==> config.mk <==
export PLATFORM = asap7
export DESIGN_NAME = beta_mem_arb
export DESIGN_NICKNAME = d
export VERILOG_FILES = /design/src/rtl/beta_mem_arb.sv
export SDC_FILE = /design/constraint.sdc
export NUM_CORES = 1
export LEC_CHECK = 0
export ABC_AREA = 1
export BUFFER_PORTS_ARGS = -buffer_cell BUFx2_ASAP7_75t_R
export CORE_MARGIN = 1
export CORE_UTILIZATION = 56
export CORNER = TC
export CTS_CLUSTER_DIAMETER = 20
export DETAILED_ROUTE_END_ITERATION = 12
export PLACE_DENSITY = 0.87
export SLEW_MARGIN = 20
export SYNTH_ARGS = -nofsm -noshare
export SYNTH_HDL_FRONTEND = slang
export SYNTH_SLANG_ARGS = --single-unit
==> constraint.sdc <==
# times in ps, capacitances in fF
create_clock -name clk -period 430 [get_ports clk]
set_input_delay 86 -clock clk [delete_from_list [all_inputs] [get_ports clk]]
set_output_delay 86 -clock clk [all_outputs]
set_load 3 [all_outputs]
==> src/rtl/beta_mem_arb.sv <==
// Round-robin arbiter sharing one single-ported memory between the beta core's fetch and data ports.
// Optional watchdog enabled by defining ARB_TIMEOUT_EN.
module beta_mem_arb #(
    parameter int              AW       = 32,
    parameter int              DW       = 32,
    parameter int              TIMEOUT  = 16,
    parameter logic [DW-1:0]   ERR_DATA = 32'hDEADBEEF
) (
    input  logic          clk,
    input  logic          reset,
    input  logic          i_req,
    input  logic [AW-1:0] i_addr,
    output logic          i_gnt,
    output logic          i_rvalid,
    output logic [DW-1:0] i_rdata,
    input  logic          d_req,
    input  logic          d_we,
    input  logic [AW-1:0] d_addr,
    input  logic [DW-1:0] d_wdata,
    output logic          d_gnt,
    output logic          d_rvalid,
    output logic [DW-1:0] d_rdata,
    output logic          m_req,
    output logic          m_we,
    output logic [AW-1:0] m_addr,
    output logic [DW-1:0] m_wdata,
    input  logic          m_ack,
    input  logic [DW-1:0] m_rdata,
    output logic          busy,
    output logic          err
);

    typedef enum logic [1:0] {
        ST_IDLE   = 2'd0,
        ST_BUSY_I = 2'd1,
        ST_BUSY_D = 2'd2
    } state_t;

    state_t        state_r;
    state_t        state_s;
    logic          last_d_r;
    logic          grant_i_s;
    logic          grant_d_s;
    logic          timeout_s;
    logic          m_req_r;
    logic          m_we_r;
    logic [AW-1:0] m_addr_r;
    logic [DW-1:0] m_wdata_r;
    logic          i_rvalid_r;
    logic          d_rvalid_r;
    logic [DW-1:0] i_rdata_r;
    logic [DW-1:0] d_rdata_r;
    logic          err_r;

`ifdef ARB_TIMEOUT_EN
    localparam int CW = $clog2(TIMEOUT + 1);
    logic [CW-1:0] cnt_r;

    // Watchdog fires on the TIMEOUT-th busy cycle without an ack; an ack in that cycle wins.
    always_comb begin
        timeout_s = 1'b0;
        if ((state_r != ST_IDLE) && !m_ack && (cnt_r == CW'(TIMEOUT - 1))) begin
            timeout_s = 1'b1;
        end else begin
            timeout_s = 1'b0;
        end
    end

    // Busy-cycle counter, cleared at grant.
    always_ff @(posedge clk or negedge reset) begin
        if (!reset) begin
            cnt_r <= {CW{1'b0}};
        end else if (grant_i_s || grant_d_s) begin
            cnt_r <= {CW{1'b0}};
        end else if ((state_r != ST_IDLE) && !m_ack) begin
            cnt_r <= cnt_r + {{(CW-1){1'b0}}, 1'b1};
        end else begin
            cnt_r <= cnt_r;
        end
    end
`else
    assign timeout_s = 1'b0;
`endif

    // Next-state and grant logic; fetch wins a tie unless it owned the memory last.
    always_comb begin
        state_s   = state_r;
        grant_i_s = 1'b0;
        grant_d_s = 1'b0;
        case (state_r)
            ST_IDLE: begin
                if (i_req && (!d_req || last_d_r)) begin
                    grant_i_s = 1'b1;
                    state_s   = ST_BUSY_I;
                end else if (d_req) begin
                    grant_d_s = 1'b1;
                    state_s   = ST_BUSY_D;
                end else begin
                    state_s   = ST_IDLE;
                end
            end
            ST_BUSY_I, ST_BUSY_D: begin
                if (m_ack || timeout_s) begin
                    state_s = ST_IDLE;
                end else begin
                    state_s = state_r;
                end
            end
            default: begin
                state_s = ST_IDLE;
            end
        endcase
    end

    // State register and round-robin owner.
    always_ff @(posedge clk or negedge reset) begin
        if (!reset) begin
            state_r  <= ST_IDLE;
            last_d_r <= 1'b1;
        end else begin
            state_r <= state_s;
            if (grant_i_s) begin
                last_d_r <= 1'b0;
            end else if (grant_d_s) begin
                last_d_r <= 1'b1;
            end else begin
                last_d_r <= last_d_r;
            end
        end
    end

    // Memory-side request: operands captured at grant, held stable until completion.
    always_ff @(posedge clk or negedge reset) begin
        if (!reset) begin
            m_req_r   <= 1'b0;
            m_we_r    <= 1'b0;
            m_addr_r  <= {AW{1'b0}};
            m_wdata_r <= {DW{1'b0}};
        end else if (grant_i_s) begin
            m_req_r  <= 1'b1;
            m_we_r   <= 1'b0;
            m_addr_r <= i_addr;
        end else if (grant_d_s) begin
            m_req_r   <= 1'b1;
            m_we_r    <= d_we;
            m_addr_r  <= d_addr;
            m_wdata_r <= d_wdata;
        end else if ((state_r != ST_IDLE) && (m_ack || timeout_s)) begin
            m_req_r <= 1'b0;
            m_we_r  <= 1'b0;
        end else begin
            m_req_r <= m_req_r;
            m_we_r  <= m_we_r;
        end
    end

    // Response pulses and read-data capture; writes leave the rdata register untouched.
    always_ff @(posedge clk or negedge reset) begin
        if (!reset) begin
            i_rvalid_r <= 1'b0;
            d_rvalid_r <= 1'b0;
            i_rdata_r  <= {DW{1'b0}};
            d_rdata_r  <= {DW{1'b0}};
            err_r      <= 1'b0;
        end else begin
            i_rvalid_r <= 1'b0;
            d_rvalid_r <= 1'b0;
            err_r      <= 1'b0;
            if (state_r == ST_BUSY_I && m_ack) begin
                i_rvalid_r <= 1'b1;
                i_rdata_r  <= m_rdata;
            end else if (state_r == ST_BUSY_D && m_ack) begin
                d_rvalid_r <= 1'b1;
                if (!m_we_r) begin
                    d_rdata_r <= m_rdata;
                end else begin
                    d_rdata_r <= d_rdata_r;
                end
            end else if (state_r == ST_BUSY_I && timeout_s) begin
                i_rvalid_r <= 1'b1;
                i_rdata_r  <= ERR_DATA;
                err_r      <= 1'b1;
            end else if (state_r == ST_BUSY_D && timeout_s) begin
                d_rvalid_r <= 1'b1;
                d_rdata_r  <= ERR_DATA;
                err_r      <= 1'b1;
            end else begin
                i_rdata_r <= i_rdata_r;
                d_rdata_r <= d_rdata_r;
            end
        end
    end

    assign i_gnt    = grant_i_s;
    assign d_gnt    = grant_d_s;
    assign i_rvalid = i_rvalid_r;
    assign d_rvalid = d_rvalid_r;
    assign i_rdata  = i_rdata_r;
    assign d_rdata  = d_rdata_r;
    assign m_req    = m_req_r;
    assign m_we     = m_we_r;
    assign m_addr   = m_addr_r;
    assign m_wdata  = m_wdata_r;
    assign busy     = (state_r != ST_IDLE);
    assign err      = err_r;

endmodule
==> summary.md, run 1 <==
| Metric | Value |
|---|---|
| Worst Path Required | 344 ps |
| Total power | 2.22 mW |
| Critical path cell sequence | NAND2x2 > BUFx3 > NOR2x2 > BUFx2 |
| Total die area | 244 um^2 |
| Overall routed net length | 2200 um |
| Vias per inst | 5.90 |
| PwrDens | 16400 nW/um^2 |
| Area grow syn2layout | 30.3% |
| Sequential power share | 34.2% |
| Number of buffers added on ports | 268 |
| Count of yosys warnings during synthesis | 1 |
| WL/cell | 1.70 um |
| Total number of vias | 7634 |
| # diodes | 0 |
| Switching part of the total power | 43.4% |
| Nets@finish | 1315 |
| Root Driver | BUFx4 |
| Endpoints failing setup | 0 |
| Worst path arrival time | 306 ps |
| Die W | 15.6 um |
| Average size of a mapped cell | 0.132 um^2 |
| H-tree Lvls | 4 |
| Share of cells above drive strength 1 | 26.7% |
| Starting density of the core | 56.9% |
| Maximum clock path buffer count | 2 |
| Setup Buffers After CTS | 0 |
| Cell variety after synth | 21 |
| Worst Max-Slew Pin Slew | 231 ps |
| CP max FO | 18 |
| Vias in the first global route | 7519 |
| Clk pwr share | 16.2% |
| LEAKAGE | 84.9 nW |
| Cell Int Power | 1.26 mW |
| Commonest cells after routing, fill and taps aside | 267 x BUFx2, 202 x INVx1, 135 x DFFASRHQNx1, 135 x TIEHIx1, 99 x NAND2x1 |
| Num CTS Buffers | 17 |
| Largest net degree at the start of global routing | 66 |
| M3 GRT Util | 21.6% |
| Setup TNS | 0 ps |
| Worst path slowest cell | DFFASRHQNx1 |
| Synthesis-stage register bit count | 135 |
| Max Transition Viols Final | 0 |
| Hold buffer count at CTS | 0 |
| Die Span Y | 15.6 um |
| Clock Latency Late Sink | 82 ps |
| Number of iterations in the first detailed-routing pass | 4 |
| Iter 0 DRT Violations | 155 |
| Psw | 0.963 mW |
| Overall global routing resource usage | 11.1% |
| Clk_skew | 4.55 ps |
| Row cnt | 50 |
| Non-filler cells, final | 1294 |
| Global-route wire length before repair | 3560 um |
| Max-cap violations | 0 |
| Clk sinks | 135 |
| WS Path Type | register to output pin |
| GR peak layer | M2 |
| Largest stage delay on the critical path | 80 ps |
| Dpl cells | 1262 |
| # IOs | 270 |
| Peak VDD IR | 4890 uV |
| WP buf/inv | 2 |
| Post-cts sizing count | 0 |
| RSZ-0062 raised after global routing | no |
| Crit path time final | 392 ps |
| Final GP Congestion | 0.578 |
| Post-DP HPWL | 1680 um |
| Startpoint type of the worst setup path | register |
| Combinational power share | 49.6% |
| Mapped cell area | 104 um^2 |
| Grt ovf | 0 |
| M4 usage | 6.46% |
| Routed Antenna Nets | 0 |
| Rel. slew slack | 27.7% |
| CTS tree | built |
| Outcome | complete, no violations |
| Crit share post-route | 91.1% |
| Critical path endpoint category | output pin |
| Cell family with most CP delay | buffers and inverters |
| DR DRC count | 0 |
| Clock transition at path regs | 17 ps |
| Seq/Total Area, Yosys | 49.2% |
| Cells after synthesis | 791 |
| Min-Delay Path Class | input port to register |
| Commonest non-fill, non-tap cell in the layout | BUFx2 |
| FMAX | 2.55 GHz |
| Final hold slack | 20.8 ps |
| Core footprint | 183 um^2 |
| Fin. Hold Viols | 0 |
| M2 GRT Util | 23.0% |
-- cell type report --
cell class | count | area, um^2
multi-input combinational | 404 | 39.8
clock buffer | 18 | 3.57
clock inverter | 14 | 2.04
tap | 100 | 2.92
tie | 136 | 5.95
fill | 954 | 47.4
inverter | 205 | 9.04
sequential | 135 | 51.2
timing repair buffer | 282 | 21.0
-- power groups by stage --
| stage | Sequential [mW] | Clock, mW | Combinational, mW |
|---|---|---|---|
| 5_1_grt | 0.770 | 0.377 | 1.16 |
| 6_report | 0.759 | 0.360 | 1.10 |
| 3_5_place_dp | 0.768 | 0 | 1.11 |
| 3_3_place_gp | 0.764 | 0 | 1.09 |
| 4_1_cts | 0.760 | 0.364 | 1.11 |
| 2_1_floorplan | 0.751 | 0 | 0.829 |
-- tightest hold or removal path, delay by kind of cell --
kind / cells / cell delay, ps
AOI/OAI and AO/OA: 1 / 8
buffers and inverters: 1 / 15
and+or+nand+nor: 1 / 10
-- worst paths after layout --
check	from	to	slack [ps]	cells after the start
setup / recovery	state_r[1]$_DFFE_PN0P_	i_gnt	38	4
hold reg to reg	m_wdata[1]$_DFFE_PN0P_	m_wdata[1]$_DFFE_PN0P_	57	1
hold / removal	d_wdata[19]	m_wdata[19]$_DFFE_PN0P_	21	3
min in group asynchronous	reset	i_rdata[30]$_DFFE_PN0P_	30	1
max in group asynchronous	reset	m_wdata[30]$_DFFE_PN0P_	288	2
setup reg to reg	state_r[1]$_DFFE_PN0P_	m_addr[13]$_DFFE_PN0P_	116	6
-- kinds of logic after synthesis --
kind of cell / count (synthesis) / share of synthesized area [%]
AND/OR/NAND/NOR: 267 / 24.8
buffers and inverters: 250 / 12.4
AO/OA/AOI/OAI: 137 / 13.5
flip-flops: 135 / 49.2
other: 2 / 0.0841
-- synthesized netlist by cell type --
master	number	area (um^2)
AND3x1	36	3.15
AO21x1	68	5.95
AOI21x1	34	3.97
BUFx12f	1	0.262
BUFx2	27	1.97
BUFx3	13	1.14
BUFx4f	2	0.233
BUFx6f	2	0.292
DFFASRHQNx1	135	51.2
INVx1	202	8.84
INVx2	1	0.0583
INVx3	2	0.146
NAND2x1	99	8.66
NAND2x2	1	0.146
NOR2x1	98	8.57
NOR2x2	1	0.146
NOR3x1	32	5.13
OAI21x1	34	3.97
OAI22x1	1	0.146
TIEHIx1	1	0.0437
TIELOx1	1	0.0437
-- flip-flops by register name (all words and copies together), names as in the netlist --
name,count
state_r,2
m_req,1
m_wdata,32
d_rdata,32
i_rdata,32
m_we,1
last_d_r,1
d_rvalid,1
m_addr,32
i_rvalid,1
-- per-layer routing --
metal	part of all wire (%)	routed length, um
M7	0	0
M6	0	0
M5	5.7	125
M4	16	342
M3	48	1050
M2	31	683
-- per-stage QoR --
step	instance area [um^2]	util [%]	setup slack, ps
floorplan	110	-	156
CTS	136	74.1	35.5
finish	136	74.1	38.1
global route	136	74.1	23.9
detailed placement	130	71.0	105
global placement	130	71.0	111
Note: power is estimated with default switching activity, not from simulation.
==> inputs of run 2 (changes only) <==
CELL_PAD_IN_SITES_DETAIL_PLACEMENT = 1   (was unset)
CELL_PAD_IN_SITES_GLOBAL_PLACEMENT = 1   (was unset)
CORE_UTILIZATION = 43   (was 56)
PLACE_DENSITY = unset   (was 0.87)
PLACE_DENSITY_LB_ADDON = 0.1   (was unset)
==> summary.md, run 2 (synthesized netlist as in run 1, its figures left out) <==
| Metric | Value |
|---|---|
| Critical path origin | state_r[1]$_DFFE_PN0P_ |
| Die W | 17.6 um |
| Overall global routing resource usage | 9.85% |
| Reg area | 51.2 um^2 |
| Fin. Hold Viols | 0 |
| Crit path time final | 393 ps |
| Cell count of the worst reg-to-reg path | 6 |
| # fillers | 1901 |
| Startpoint type of the worst setup path | register |
| Max-cap violations | 0 |
| CP max FO | 15 |
| H-tree Lvls | 4 |
| Clock transition at path regs | 17 ps |
| DR DRC count | 0 |
| Overall routed net length | 2440 um |
| Multi-input gate area in the final layout | 39.8 um^2 |
| Final hold slack | 20.6 ps |
| Peak VDD IR | 5090 uV |
| Min-Delay Path Class | input port to register |
| Maximum clock path buffer count | 2 |
| # diodes | 0 |
| Core footprint | 239 um^2 |
| Vias in the first global route | 7842 |
| Grt ovf | 0 |
| Hold buffer count at CTS | 0 |
| Global-route wire length before repair | 3880 um |
| Final GP Congestion | 0.538 |
| Post-DP HPWL | 1830 um |
| WS Path Type | register to output pin |
| Dpl cells | 1277 |
| Area grow syn2layout | 30.2% |
| Commonest cells after routing, fill and taps aside | 268 x BUFx2, 202 x INVx1, 135 x DFFASRHQNx1, 135 x TIEHIx1, 99 x NAND2x1 |
| Vias per inst | 5.89 |
| Number of iterations in the first detailed-routing pass | 3 |
| Largest net degree at the start of global routing | 66 |
| Worst Max-Slew Pin Slew | 179 ps |
| Clk_skew | 4.92 ps |
| LEAKAGE | 85.3 nW |
| Endpoints failing setup | 0 |
| Worst path arrival time | 307 ps |
| FMAX | 2.54 GHz |
| Worst setup path endpoint | i_gnt |
| CTS tree | built |
| Commonest non-fill, non-tap cell in the layout | BUFx2 |
| Fin util | 56.8% |
| Outcome | complete, no violations |
| Max Transition Viols Final | 0 |
| Num CTS Buffers | 17 |
| Setup TNS | 0 ps |
| Row cnt | 57 |
| # IOs | 270 |
| Hold Startpoint | d_wdata[29] |
| Rel. slew slack | 44.1% |
| Share of cells above drive strength 1 | 26.7% |
| Clock Latency Late Sink | 83 ps |
| Nets@finish | 1316 |
| Worst Path Required | 344 ps |
| Worst path slowest cell | DFFASRHQNx1 |
| R2R Setup Slk | 116 ps |
| RSZ-0062 raised after global routing | no |
| Crit share post-route | 91.5% |
| Iter 0 DRT Violations | 134 |
| FF-to-FF Start | state_r[1]$_DFFE_PN0P_ |
| Setup Buffers After CTS | 0 |
| Critical path endpoint category | output pin |
| Root Driver | BUFx4 |
| Die Span Y | 17.6 um |
| Reg2reg end | m_addr[12]$_DFFE_PN0P_ |
| Critical path cell sequence | NAND2x2 > BUFx3 > NOR2x2 > BUFx2 |
| Routed Antenna Nets | 0 |
| Total die area | 308 um^2 |
| Starting density of the core | 43.6% |
| Clk sinks | 135 |
| Post-cts sizing count | 0 |
| WL/cell | 1.87 um |
| Number of buffers added on ports | 268 |
| Non-filler cells, final | 1307 |
| Largest stage delay on the critical path | 79 ps |
| Total number of vias | 7700 |
| PwrDens | 16400 nW/um^2 |
-- run 2: power breakdown --
group | switching (mW) | total (mW) | internal (mW)
combinational | 0.685 | 1.11 | 0.422
sequential | 0.109 | 0.756 | 0.647
clock | 0.155 | 0.359 | 0.204
-- run 2: layout make-up --
| type | count | area share, % |
|---|---|---|
| Timing Repair Buffer | 283 | 15.7 |
| Clock buffer | 21 | 2.99 |
| Tap cell | 114 | 2.45 |
| Inverter | 205 | 6.68 |
| Multi-Input combinational cell | 404 | 29.4 |
| Tie cell | 136 | 4.39 |
| Clock inverter | 9 | 0.603 |
| Sequential cell | 135 | 37.8 |
-- run 2: worst min path at each step --
stage	end	depth (start not counted)
after floorplan	m_wdata[0]$_DFFE_PN0P_	1
after global placement	m_wdata[2]$_DFFE_PN0P_	1
after detailed placement	m_wdata[29]$_DFFE_PN0P_	1
after CTS	m_wdata[29]$_DFFE_PN0P_	3
after global routing	m_wdata[30]$_DFFE_PN0P_	3
final	m_wdata[29]$_DFFE_PN0P_	3
-- run 2: per-layer routing --
layer | routed length [um] | part of all wire (%) | track usage (%) | vias to the layer above
M1 | - | - | - | 2982
M2 | 826 | 34 | 20.3 | 4112
M3 | 1160 | 48 | 19.5 | 442
M4 | 273 | 11 | 4.67 | 164
M5 | 174 | 7.1 | 4.10 | 0
M6 | 0 | 0 | 0 | 0
M7 | 0 | 0 | 0 | -
-- run 2: worst max-delay path: cells and delay by family (launching register included) --
family	cells	cell delay, ps
buf+inv	2	81
flops	1	79
simple gates	2	59
-- run 2: stage by stage --
stage | instance area, um^2 | power, mW | setup slack, ps
floorplan | 110 | 1.58 | 156
global placement | 131 | 1.87 | 95.7
detailed placement | 131 | 1.88 | 93.9
CTS | 135 | 2.24 | 35.3
global route | 135 | 2.31 | 24.9
finish | 135 | 2.22 | 36.7
==> inputs of run 3 (changes only) <==
BUFFER_PORTS_ARGS = -buffer_cell BUFx4_ASAP7_75t_R   (was -buffer_cell BUFx2_ASAP7_75t_R)
REMOVE_ABC_BUFFERS = 1   (was unset)
==> summary.md, run 3 (synthesized netlist as in run 1, its figures left out) <==
| Metric | Value |
|---|---|
| CTS tree | built |
| Clock transition at path regs | 17 ps |
| Startpoint type of the worst setup path | register |
| Critical path endpoint category | output pin |
| Share of cells above drive strength 1 | 26.7% |
| WL/cell | 1.88 um |
| Grt ovf | 0 |
| Commonest non-fill, non-tap cell in the layout | BUFx4 |
| Overall global routing resource usage | 9.85% |
| Final GP Congestion | 0.541 |
| Nets@finish | 1314 |
| Rel. slew slack | 34.6% |
| Outcome | complete, no violations |
| H-tree Lvls | 4 |
| Combinational power share | 52.4% |
| Cell Int Power | 1.39 mW |
| Vias per inst | 5.93 |
| Clk sinks | 135 |
| WS Path Type | register to output pin |
| Global-route wire length before repair | 3850 um |
| Endpoints failing setup | 0 |
| Fin. Hold Viols | 0 |
| Total die area | 308 um^2 |
| Routed Antenna Nets | 0 |
| Number of buffers added on ports | 268 |
| Clk pwr share | 15.5% |
| Setup Buffers After CTS | 0 |
| FF-to-FF Start | state_r[1]$_DFFE_PN0P_ |
| DR DRC count | 0 |
| Critical path origin | state_r[1]$_DFFE_PN0P_ |
| Num CTS Buffers | 17 |
| RSZ-0062 raised after global routing | no |
| # diodes | 0 |
| Setup TNS | 0 ps |
| Overall routed net length | 2450 um |
| Number of iterations in the first detailed-routing pass | 4 |
| Crit path time final | 378 ps |
| Final hold slack | 20.7 ps |
| Largest net degree at the start of global routing | 66 |
| Clk_skew | 4.87 ps |
| Psw | 0.963 mW |
| M4 WL post-DR | 336 um |
| CP max FO | 7 |
| Worst path arrival time | 292 ps |
| Total number of vias | 7752 |
| Root Driver | BUFx4 |
| LEAKAGE | 99.2 nW |
| Post-cts sizing count | 0 |
| Min-Delay Path Class | input port to async pin |
| Switching part of the total power | 40.8% |
| Clock Latency Late Sink | 83 ps |
| Starting density of the core | 43.6% |
| Peak VDD IR | 5140 uV |
| Hold buffer count at CTS | 0 |
| Sequential power share | 32.1% |
| Crit share post-route | 88.0% |
| Commonest cells after routing, fill and taps aside | 269 x BUFx4, 202 x INVx1, 135 x DFFASRHQNx1, 135 x TIEHIx1, 99 x NAND2x1 |
| Post-DP HPWL | 1840 um |
| FMAX | 2.64 GHz |
| M3 wire len | 1140 um |
| Maximum clock path buffer count | 2 |
| Fin util | 60.2% |
| Worst Max-Slew Pin Slew | 209 ps |
| # IOs | 270 |
| Vias in the first global route | 7567 |
| Row cnt | 57 |
| Core footprint | 239 um^2 |
| Die Span Y | 17.6 um |
| Iter 0 DRT Violations | 143 |
| PwrDens | 16400 nW/um^2 |
| Die W | 17.6 um |
| DRT M2 WL | 830 um |
| Max Transition Viols Final | 0 |
| Max-cap violations | 0 |
| Area grow syn2layout | 38.0% |
| Worst Path Required | 344 ps |
[run 3: cell types whose count changed in the layout (fill, tap and decap cells not counted)]
cell          change
BUFx4           +267
INVx4             -1
INVx6             +1
CKINVDCx5p33      +2
BUFx2           -266
BUFx10            -1
BUFx3             -2
[run 3: power groups by stage]
stage	registers (mW)	logic (mW)	clock network, mW
4_1_cts	0.759	1.25	0.369
5_1_grt	0.768	1.30	0.381
3_5_place_dp	0.767	1.24	0
6_report	0.757	1.24	0.366
2_1_floorplan	0.760	0.793	0
3_3_place_gp	0.763	1.23	0
[run 3: final cells by class]
| class | instances | area, um^2 |
|---|---|---|
| Tap cell | 114 | 3.32 |
| Clock inverter | 11 | 1.49 |
| Timing Repair Buffer | 281 | 28.8 |
| Multi-Input combinational cell | 404 | 39.8 |
| Tie cell | 136 | 5.95 |
| Sequential cell | 135 | 51.2 |
| Inverter | 205 | 9.04 |
| Fill cell | 1868 | 94.9 |
| Clock buffer | 21 | 3.92 |
[run 3: per-stage QoR]
stage	area [um^2]	worst slack [ps]	std cells	power [mW]
3_5_place_dp	138	109	1275	2.01
3_3_place_gp	138	114	1275	2.00
6_report	144	51.7	1307	2.36
5_1_grt	144	37.9	1307	2.45
4_1_cts	144	48.8	1307	2.38
2_1_floorplan	106	-235	880	1.55
[run 3: path summary, 6_finish.rpt]
kind / endpoint / slack (ps) / cells after the start
setup / recovery: d_gnt / 52 / 5
hold / removal: m_wdata[5]$_DFFE_PN0P_ / 21 / 1
setup reg to reg: m_addr[18]$_DFFE_PN0P_ / 111 / 6
hold reg to reg: m_wdata[23]$_DFFE_PN0P_ / 57 / 1
max in group asynchronous: m_addr[18]$_DFFE_PN0P_ / 304 / 2
min in group clk: m_wdata[3]$_DFFE_PN0P_ / 27 / 3
[run 3: routing by layer]
layer	track usage, %	up-vias	part of all wire (%)
M1	-	2980	-
M6	0	0	0
M2	20.3	4138	34
M5	3.57	2	5.8
M3	18.8	461	47
M7	0	-	0
M4	6.26	171	14
[run 3: worst max-delay path: stages (launching register included)]
cell	delay, ps
DFFASRHQNx1	80
NAND2x2	42
NOR2x1	19
NAND2x1	21
INVx2	14
BUFx4	31
